### src/rtl/uart_rx_parity_bit_pkg.sv
// Shared UART definitions: FSM state encodings, parity modes and default link rates.
// The parity transmitter uses the same state encodings.
package uart_pkg;

  localparam int unsigned BASE_CLK_DEF = 50_000_000;
  localparam int unsigned BAUDRATE_DEF = 115_200;

  typedef enum logic [2:0] {
    IDLE   = 3'd0,
    START  = 3'd1,
    DATA   = 3'd2,
    PARITY = 3'd3,
    STOP   = 3'd4
  } uart_state_t;

  typedef enum logic [1:0] {
    PAR_NONE = 2'd0,
    PAR_ODD  = 2'd1,
    PAR_EVEN = 2'd2
  } parity_t;

  // Code 3 is treated as "no parity", the same as code 0.
  function automatic parity_t decode_parity(input logic [1:0] code);
    case (code)
      2'd1:    return PAR_ODD;
      2'd2:    return PAR_EVEN;
      default: return PAR_NONE;
    endcase
  endfunction

endpackage

### src/rtl/uart_rx_parity_bit_if.sv
// Byte-side bundle of the UART receiver: serial line and parity mode in, byte and status out.
interface uart_rx_parity_bit_if;
  logic       rx_serial;
  logic [1:0] parity_type;
  logic [7:0] out_data;
  logic       data_valid;
  logic       parity_error;
  logic       framing_error;

  modport master (
    output rx_serial, parity_type,
    input  out_data, data_valid, parity_error, framing_error
  );

  modport slave (
    input  rx_serial, parity_type,
    output out_data, data_valid, parity_error, framing_error
  );
endinterface

### src/rtl/uart_rx_parity_bit_sync_2ff.sv
// Two-flop synchronizer for asynchronous board inputs; RESET_VAL sets the idle level.
module sync_2ff #(
  parameter logic RESET_VAL = 1'b0
) (
  input  logic clk,
  input  logic rst,
  input  logic d,
  output logic q
);

  logic meta;

  always_ff @(posedge clk or negedge rst) begin
    if (!rst) begin
      meta <= RESET_VAL;
      q    <= RESET_VAL;
    end else begin
      meta <= d;
      q    <= meta;
    end
  end

endmodule

### src/rtl/uart_rx_parity_bit.sv
// 8N1 / 8O1 / 8E1 UART receiver: mid-bit sampling, one-cycle valid strobe,
// parity and framing error flags held until the next completed frame.
module uart_rx_parity_bit
  import uart_pkg::*;
#(
  parameter int unsigned BASE_CLK = BASE_CLK_DEF,
  parameter int unsigned BAUDRATE = BAUDRATE_DEF
) (
  input logic                 clk,
  input logic                 rst,
  uart_rx_parity_bit_if.slave bus
);

  localparam int unsigned CLOCKS_PER_BIT = BASE_CLK / BAUDRATE;
  localparam int unsigned HALF_BIT       = CLOCKS_PER_BIT / 2;
  localparam logic [15:0] BIT_LAST       = 16'(CLOCKS_PER_BIT - 1);
  localparam logic [15:0] HALF_LAST      = 16'(HALF_BIT - 1);

  logic        rx_s;
  uart_state_t state;
  logic [15:0] cnt;
  logic [2:0]  bit_idx;
  logic [7:0]  shift;
  parity_t     par_lat;
  logic        par_err;

  sync_2ff #(
    .RESET_VAL (1'b1)
  ) u_sync (
    .clk (clk),
    .rst (rst),
    .d   (bus.rx_serial),
    .q   (rx_s)
  );

  always_ff @(posedge clk or negedge rst) begin
    if (!rst) begin
      state             <= IDLE;
      cnt               <= '0;
      bit_idx           <= '0;
      shift             <= '0;
      par_lat           <= PAR_NONE;
      par_err           <= 1'b0;
      bus.out_data      <= '0;
      bus.data_valid    <= 1'b0;
      bus.parity_error  <= 1'b0;
      bus.framing_error <= 1'b0;
    end else begin
      bus.data_valid <= 1'b0;
      case (state)
        IDLE: begin
          cnt     <= '0;
          bit_idx <= '0;
          par_err <= 1'b0;
          par_lat <= decode_parity(bus.parity_type);
          if (!rx_s) state <= START;
        end

        START: begin
          if (cnt == HALF_LAST) begin
            cnt   <= '0;
            // A high line at mid-start is a glitch: drop back without touching outputs.
            state <= rx_s ? IDLE : DATA;
          end else begin
            cnt <= cnt + 16'd1;
          end
        end

        DATA: begin
          if (cnt == BIT_LAST) begin
            cnt   <= '0;
            shift <= {rx_s, shift[7:1]};
            if (bit_idx == 3'd7) begin
              bit_idx <= '0;
              state   <= (par_lat != PAR_NONE) ? PARITY : STOP;
            end else begin
              bit_idx <= bit_idx + 3'd1;
            end
          end else begin
            cnt <= cnt + 16'd1;
          end
        end

        PARITY: begin
          if (cnt == BIT_LAST) begin
            cnt     <= '0;
            par_err <= (par_lat == PAR_ODD) ? (rx_s != ~^shift) : (rx_s != ^shift);
            state   <= STOP;
          end else begin
            cnt <= cnt + 16'd1;
          end
        end

        STOP: begin
          // Return to IDLE at mid-stop so a start bit right after the stop bit is caught.
          if (cnt == BIT_LAST) begin
            cnt               <= '0;
            bus.out_data      <= shift;
            bus.parity_error  <= par_err;
            bus.framing_error <= ~rx_s;
            bus.data_valid    <= 1'b1;
            state             <= IDLE;
          end else begin
            cnt <= cnt + 16'd1;
          end
        end

        default: state <= IDLE;
      endcase
    end
  end

endmodule

### src/flat_wrapper.sv
// flat-port wrapper written by rule: the top's interface ports become plain ports
module uart_rx_parity_bit_flat import uart_pkg::*;
#(
  parameter int unsigned BASE_CLK = BASE_CLK_DEF,
  parameter int unsigned BAUDRATE = BAUDRATE_DEF
)
  (clk, rst, bus_rx_serial, bus_parity_type, bus_out_data, bus_data_valid, bus_parity_error, bus_framing_error);
  uart_rx_parity_bit_if bus_i ();
  input logic clk;
  input logic rst;
  input wire logic [$bits(bus_i.rx_serial)-1:0] bus_rx_serial;
  input wire logic [$bits(bus_i.parity_type)-1:0] bus_parity_type;
  output wire logic [$bits(bus_i.out_data)-1:0] bus_out_data;
  output wire logic [$bits(bus_i.data_valid)-1:0] bus_data_valid;
  output wire logic [$bits(bus_i.parity_error)-1:0] bus_parity_error;
  output wire logic [$bits(bus_i.framing_error)-1:0] bus_framing_error;
  assign bus_i.rx_serial = bus_rx_serial;
  assign bus_i.parity_type = bus_parity_type;
  assign bus_out_data = bus_i.out_data;
  assign bus_data_valid = bus_i.data_valid;
  assign bus_parity_error = bus_i.parity_error;
  assign bus_framing_error = bus_i.framing_error;
  uart_rx_parity_bit #(.BASE_CLK(BASE_CLK), .BAUDRATE(BAUDRATE)) u_core (.clk(clk), .rst(rst), .bus(bus_i));
endmodule
### config.mk
export PLATFORM = asap7
export DESIGN_NAME = uart_rx_parity_bit_flat
export DESIGN_NICKNAME = d
export VERILOG_FILES = /design/src/rtl/uart_rx_parity_bit_pkg.sv /design/src/rtl/uart_rx_parity_bit_if.sv /design/src/rtl/uart_rx_parity_bit_sync_2ff.sv /design/src/rtl/uart_rx_parity_bit.sv /design/src/flat_wrapper.sv
export SDC_FILE = /design/constraint.sdc
export NUM_CORES = 1
export LEC_CHECK = 0
export ABC_AREA = 1
export BUFFER_PORTS_ARGS = -buffer_cell BUFx2_ASAP7_75t_R
export CORE_MARGIN = 3
export CORE_UTILIZATION = 55
export CORNER = TC
export CTS_CLUSTER_DIAMETER = 10
export CTS_CLUSTER_SIZE = 30
export DETAILED_ROUTE_END_ITERATION = 10
export GPL_TIMING_DRIVEN = 0
export PLACE_DENSITY = 0.86
export SETUP_SLACK_MARGIN = 2.0
export SLEW_MARGIN = 20
export SYNTH_ARGS = -nofsm -noshare
export SYNTH_HDL_FRONTEND = slang
export SYNTH_SLANG_ARGS = --single-unit
### constraint.sdc
# times in ps, capacitances in fF
create_clock -name clk -period 370 [get_ports clk]
set_input_delay 37 -clock clk [delete_from_list [all_inputs] [get_ports clk]]
set_output_delay 37 -clock clk [all_outputs]
set_load 1 [all_outputs]
==> results of run 1 <==
through the flow:
step | hold WS (ps) | setup slack [ps]
after floorplan | 10.3 | 97.7
after global placement | 42.5 | 78.6
after detailed placement | 42.9 | 76.4
after CTS | 2.61 | 65.3
after global routing | 0.168 | 55.9
final | 4.33 | 65.2
flip-flops by register name, summed over array words and instances (netlist names):
signal	flops
u_core.cnt	16
u_core.bus.out_data	8
u_core.shift	8
u_core.bit_idx	3
u_core.state	3
u_core.par_lat	2
u_core.bus.data_valid	1
u_core.bus.framing_error	1
u_core.bus.parity_error	1
u_core.par_err	1
u_core.u_sync.meta	1
u_core.u_sync.q	1
layout make-up:
class / instances / area, um2 / area share
plain buffers: 7 / 0.919 / 0.0194
clock buffers: 6 / 0.569 / 0.0120
clock inverters: 2 / 0.190 / 0.00399
inverters: 47 / 2.08 / 0.0439
multi-input cells: 200 / 21.1 / 0.445
flip-flops and latches: 46 / 17.4 / 0.367
well taps: 62 / 1.81 / 0.0381
tie cells: 46 / 2.01 / 0.0424
repair buffers: 18 / 1.31 / 0.0276
what timing repair did:
item | 4_1_cts | 5_1_grt
hold buffers | 3 | 0
endpoints found under the hold margin | 2 | 0
resized for setup | 0 | 0
layer usage:
layer | up-vias | share of wire | GRT usage
M6 | 0 | 0 | 0
M2 | 1427 | 0.41 | 0.0875
M3 | 113 | 0.49 | 0.0706
M4 | 13 | 0.084 | 0.0144
M1 | 1035 | - | -
M5 | 0 | 0.016 | 0.00787
M7 | - | 0 | 0
synth_stat cells (8+ instances only):
| library cell | n | share of area |
|---|---|---|
| OAI21x1 | 15 | 0.042 |
| AO21x1 | 20 | 0.042 |
| OR3x1 | 8 | 0.017 |
| NOR2x1 | 49 | 0.10 |
| AOI21x1 | 12 | 0.034 |
| NAND2x1 | 25 | 0.053 |
| INVx1 | 45 | 0.047 |
| AND3x1 | 10 | 0.021 |
| DFFASRHQNx1 | 46 | 0.42 |
| AND2x2 | 10 | 0.021 |
| XOR2x2 | 9 | 0.035 |
where the power goes:
| group | switching [W] | internal [W] | leakage, nW |
|---|---|---|---|
| Sequential | 0.000000782 | 0.0000842 | 6.78 |
| Clock | 0.0000501 | 0.0000283 | 0.878 |
| Combinational | 0.00000891 | 0.00000254 | 30.2 |
kinds of logic (layout without fill, tap and decap cells):
family / after synthesis / after routing / synth area share
AO/OA/AOI/OAI: 58 / 58 / 0.145
XOR/XNOR: 14 / 14 / 0.0540
buffers and inverters: 54 / 80 / 0.0722
flip-flops: 46 / 46 / 0.419
other: 1 / 46 / 0.00105
AND/OR/NAND/NOR: 128 / 128 / 0.309
worst max-delay path, delay by kind of cell, from the launching register on:
family,cells,cell delay [ps]
buffers and inverters,1,32
and+or+nand+nor,6,149
AOI/OAI and AO/OA,1,18
DFF,1,86
worst max path at each step:
stage / to / cells past startpoint / from
final: u_core.shift[7]$_DFFE_PN0P_ / 8 / u_core.cnt[4]$_DFFE_PN0P_
after global routing: u_core.shift[7]$_DFFE_PN0P_ / 8 / u_core.cnt[4]$_DFFE_PN0P_
after CTS: u_core.shift[7]$_DFFE_PN0P_ / 9 / u_core.cnt[12]$_DFFE_PN0P_
after detailed placement: u_core.shift[7]$_DFFE_PN0P_ / 8 / u_core.cnt[4]$_DFFE_PN0P_
after global placement: u_core.shift[7]$_DFFE_PN0P_ / 8 / u_core.cnt[4]$_DFFE_PN0P_
after floorplan: u_core.shift[7]$_DFFE_PN0P_ / 8 / u_core.cnt[11]$_DFFE_PN0P_
==> results.json, run 1 <==
{
  "status": "finished clean",
  "path_max_fanout": 10,
  "min_from": "bus_parity_type[0]",
  "cellLeakagePower_nw": 37.8,
  "tns_ps": 0,
  "cts_sinks": 46,
  "timing.slew.headroom": 0.364,
  "dp_hpwl_um": 483,
  "r2r_slack_ps": 65,
  "finalPower_w": 0.000175,
  "htreeDepth": 2,
  "wl_um": 620,
  "synth_area_per_cell_um2": 0.138,
  "core_region_area_um2": 72.3,
  "synth_flop_cell": "DFFASRHQNx1",
  "min_to": "u_core.par_lat[0]$_DFFE_PN0P_",
  "wl_m4_um": 52,
  "cap_viol_max_count": 0,
  "max_stage_delay_ps": 86,
  "cts_setup_buffers": 0,
  "dr.first_iter.drc_count": 47,
  "yosysSeqAreaShare": 0.419,
  "crit_slowest_cell": "DFFASRHQNx1",
  "fin_area_um2": 47.5,
  "overflow": 0,
  "worstHoldPathCells": 4,
  "r2r_end": "u_core.shift[7]$_DFFE_PN0P_",
  "placed_cell_area_um2": 46.5,
  "r2r-start": "u_core.cnt[4]$_DFFE_PN0P_",
  "final_util": 0.656,
  "worstSetupEndpointType": "flop",
  "rows": 31,
  "m2Wirelength_um": 255,
  "fin_nets": 376,
  "m3_length_um": 301,
  "dr.pass1.iters": 3,
  "drive_gt1_frac": 0.220,
  "ys_async_sr_fraction": 1.00,
  "finalSetupViolCount": 0,
  "gp_congestion": 0.537,
  "wire_per_inst_um": 1.43,
  "start_kind": "flop",
  "p_per_area_nw_per_um2": 3680,
  "yosys_warnings": 1,
  "yosysUniqueCellTypes": 27,
  "remaining_drc_errors": 0,
  "worstPathArrival_ps": 347,
  "slew_viol_final": 0,
  "grt_max_degree": 47,
  "via_count": 2588,
  "clk_pin_slew_ps": 44,
  "path_class": "reg -> reg",
  "clock_path_buffers": 2,
  "path_cells": "NOR2x2 > NAND2x1 > NOR2x2 > NAND2x2 > NOR2x2 > BUFx6f > NOR2x1 > AO21x2",
  "min_period_ps": 305,
  "fin_skew_ps": 5.79,
  "cts_root_buf": "BUFx2",
  "place_inst": 423,
  "die_area_um2": 216,
  "ir_drop_v": 0.00168,
  "cts_tree": "done",
  "cp.required_ps": 413,
  "cts_made_buffers": 5,
  "synth_seq_cells": 46,
  "syn_inst": 301,
  "synth.cell_area_um2": 41.6,
  "start_util": 0.575,
  "grt_pass1_vias": 2282,
  "fp.dieW_um": 14.7,
  "grt_usage": 0.0371,
  "finalHoldViolCount": 0,
  "grt_setup_unrepaired": "false",
  "min_path_type": "in -> reg",
  "tightest_slew_ps": 203,
  "grt_first_pass_wirelength_um": 1050,
  "layout.cells.most_common_list": "49 x NOR2x1, 46 x DFFASRHQNx1, 46 x TIEHIx1",
  "final_common_cell": "NOR2x1",
  "finalCritPeriodShare": 0.824,
  "clk-insertion-delay-late_ps": 57,
  "viasPerCell": 5.96,
  "num-fill-cells": 374,
  "fin_cells": 434,
  "reg2regPathDepth": 8,
  "fmaxAchievable_ghz": 3.28,
  "ioPinCount": 16,
  "ant_nets": 0,
  "num_antenna_cells": 0,
  "synthToLayoutAreaGrowth_pct": 14.1,
  "io_buffer_count": 15,
  "cp_common_cell": "NOR2x2",
  "die_h_um": 14.7
}
(Power assumes the default switching activity.)
==> inputs of run 2 (changes only) <==
clock period = 300 ps   (was 370 ps; I/O delays follow)
==> results.json, run 2 (same netlist as run 1, synthesis figures left out) <==
{
  "finalHoldViolCount": 0,
  "cts_sinks": 46,
  "status": "finished clean",
  "path_max_fanout": 7,
  "die_h_um": 14.7,
  "dp_hpwl_um": 483,
  "cp.required_ps": 341,
  "p_switching_w": 0.0000738,
  "die_area_um2": 216,
  "fp.dieW_um": 14.7,
  "cts_tree": "done",
  "dr.first_iter.drc_count": 50,
  "grt_first_pass_wirelength_um": 1070,
  "r2r_slack_ps": 9,
  "ioPinCount": 16,
  "top_register": "u_core.cnt",
  "via_count": 2615,
  "cp_num_buf_inv": 0,
  "worstPathArrival_ps": 332,
  "wl_um": 637,
  "cts_root_buf": "BUFx2",
  "dr.pass1.iters": 3,
  "slew_viol_final": 0,
  "crit_slowest_cell": "DFFASRHQNx1",
  "io_buffer_count": 15,
  "r2r-start": "u_core.state[0]$_DFFE_PN0P_",
  "start_kind": "flop",
  "cpLargestDelayFamily": "simple AND/OR/NAND/NOR gates",
  "synthToLayoutAreaGrowth_pct": 16.2,
  "path_class": "reg -> reg",
  "min_period_ps": 291,
  "fin_nets": 385,
  "gp_congestion": 0.537,
  "reg2regPathDepth": 7,
  "remaining_drc_errors": 0,
  "fin_cells": 443,
  "endpoint": "u_core.cnt[12]$_DFFE_PN0P_",
  "grt_pass1_vias": 2315,
  "cellLeakagePower_nw": 39.9,
  "p_sw_frac": 0.342,
  "finalSetupViolCount": 0,
  "m3_length_um": 309,
  "finalCritPeriodShare": 0.969,
  "grt_usage": 0.0376,
  "final_common_cell": "NOR2x1",
  "cts_resized": 0,
  "ir_drop_v": 0.00206,
  "p_clk_frac": 0.448,
  "holdWs_ps": 2.08,
  "path_cells": "AND2x2 > NOR2x2 > NOR2x1 > AND3x1 > NAND2x1 > AND2x2 > NOR2x1",
  "tightest_slew_ps": 210,
  "core_region_area_um2": 72.3,
  "viasPerCell": 5.90,
  "p_per_area_nw_per_um2": 4470,
  "clock_path_buffers": 2,
  "fmaxAchievable_ghz": 3.44,
  "overflow": 0,
  "rows": 31,
  "cap_viol_max_count": 0,
  "start_util": 0.575,
  "num_antenna_cells": 0,
  "grt_setup_unrepaired": "false",
  "crit_start": "u_core.state[0]$_DFFE_PN0P_",
  "m2Wirelength_um": 251,
  "place_inst": 423,
  "ant_nets": 0,
  "max_stage_delay_ps": 86,
  "min_path_type": "in -> async",
  "wire_per_inst_um": 1.44,
  "htreeDepth": 2,
  "p_seq_frac": 0.486,
  "timing.slew.headroom": 0.343,
  "tns_ps": 0,
  "clk_pin_slew_ps": 43,
  "layout.cells.most_common_list": "49 x NOR2x1, 46 x DFFASRHQNx1, 46 x TIEHIx1",
  "clk-insertion-delay-late_ps": 58,
  "fin_skew_ps": 6.26,
  "r2r_end": "u_core.cnt[12]$_DFFE_PN0P_",
  "comb_power_share": 0.067,
  "grt_max_degree": 47,
  "internal-power_w": 0.000142,
  "largest_reg_flops": 16,
  "biggestRegsByFlops": "u_core.cnt: 16 flops, u_core.bus.out_data: 8 flops, u_core.shift: 8 flops",
  "finalPower_w": 0.000216,
  "drive_gt1_frac": 0.239,
  "cp.depth": 7,
  "worstSetupEndpointType": "flop",
  "cts_made_buffers": 5,
  "wl_m4_um": 67
}
[run 2: cell count changes in the layout (fill, tap and decap cells not counted), sizes merged]
cell,delta
BUF,+9
[run 2: worst min path at each step]
stage / start / to / depth (start not counted)
2_1_floorplan: rst / u_core.u_sync.meta$_DFF_PN1_ / 0
3_3_place_gp: bus_rx_serial / u_core.u_sync.meta$_DFF_PN1_ / 1
3_5_place_dp: bus_rx_serial / u_core.u_sync.meta$_DFF_PN1_ / 1
4_1_cts: bus_parity_type[0] / u_core.par_lat[1]$_DFFE_PN0P_ / 4
5_1_grt: rst / u_core.bus.data_valid$_DFF_PN0_ / 1
6_report: rst / u_core.bus.data_valid$_DFF_PN0_ / 1
[run 2: timing repair]
action	4_1_cts	5_1_grt
setup endpoints to repair	2	4
setup buffers	4	3
hold buffers	5	0
hold endpoints to repair	3	0
pin swaps	0	2
[run 2: final cells by class]
type / count / area, um2
Multi-Input combinational cell: 200 / 21.1
Fill cell: 371 / 24.0
Timing Repair Buffer: 27 / 2.19
Inverter: 47 / 2.08
Tie cell: 46 / 2.01
Tap cell: 62 / 1.81
Clock buffer: 6 / 0.569
Clock inverter: 2 / 0.190
Buffer: 7 / 0.919
Sequential cell: 46 / 17.4
[run 2: power by group through the flow]
| stage | Clock [W] | Combinational [W] | Sequential, W |
|---|---|---|---|
| floorplan | 0 | 0.00000862 | 0.000109 |
| global placement | 0 | 0.0000132 | 0.000109 |
| detailed placement | 0 | 0.0000134 | 0.000109 |
| CTS | 0.0000981 | 0.0000143 | 0.000105 |
| global route | 0.000104 | 0.0000157 | 0.000105 |
| finish | 0.0000966 | 0.0000144 | 0.000105 |
[run 2: through the flow]
stage                      util  cell area (um2)  worst slack (ps)
after floorplan               -             43.6              27.7
after global placement    0.643             46.5              8.59
after detailed placement  0.643             46.5              6.41
after CTS                 0.663             48.0              4.97
after global routing      0.668             48.3              4.19
final                     0.668             48.3              9.40
[run 2: worst reg2reg max path, delay by kind of cell, from the launching register on]
| family | cells | stage delay [ps] |
|---|---|---|
| simple gates | 7 | 188 |
| flops | 1 | 86 |
[run 2: metal layers]
layer	track usage	share of wire	up-vias
M1	-	-	1053
M2	0.0886	0.39	1414
M3	0.0717	0.49	135
M4	0.0144	0.11	13
M5	0.00787	0.014	0
M6	0	0	0
M7	0	0	-
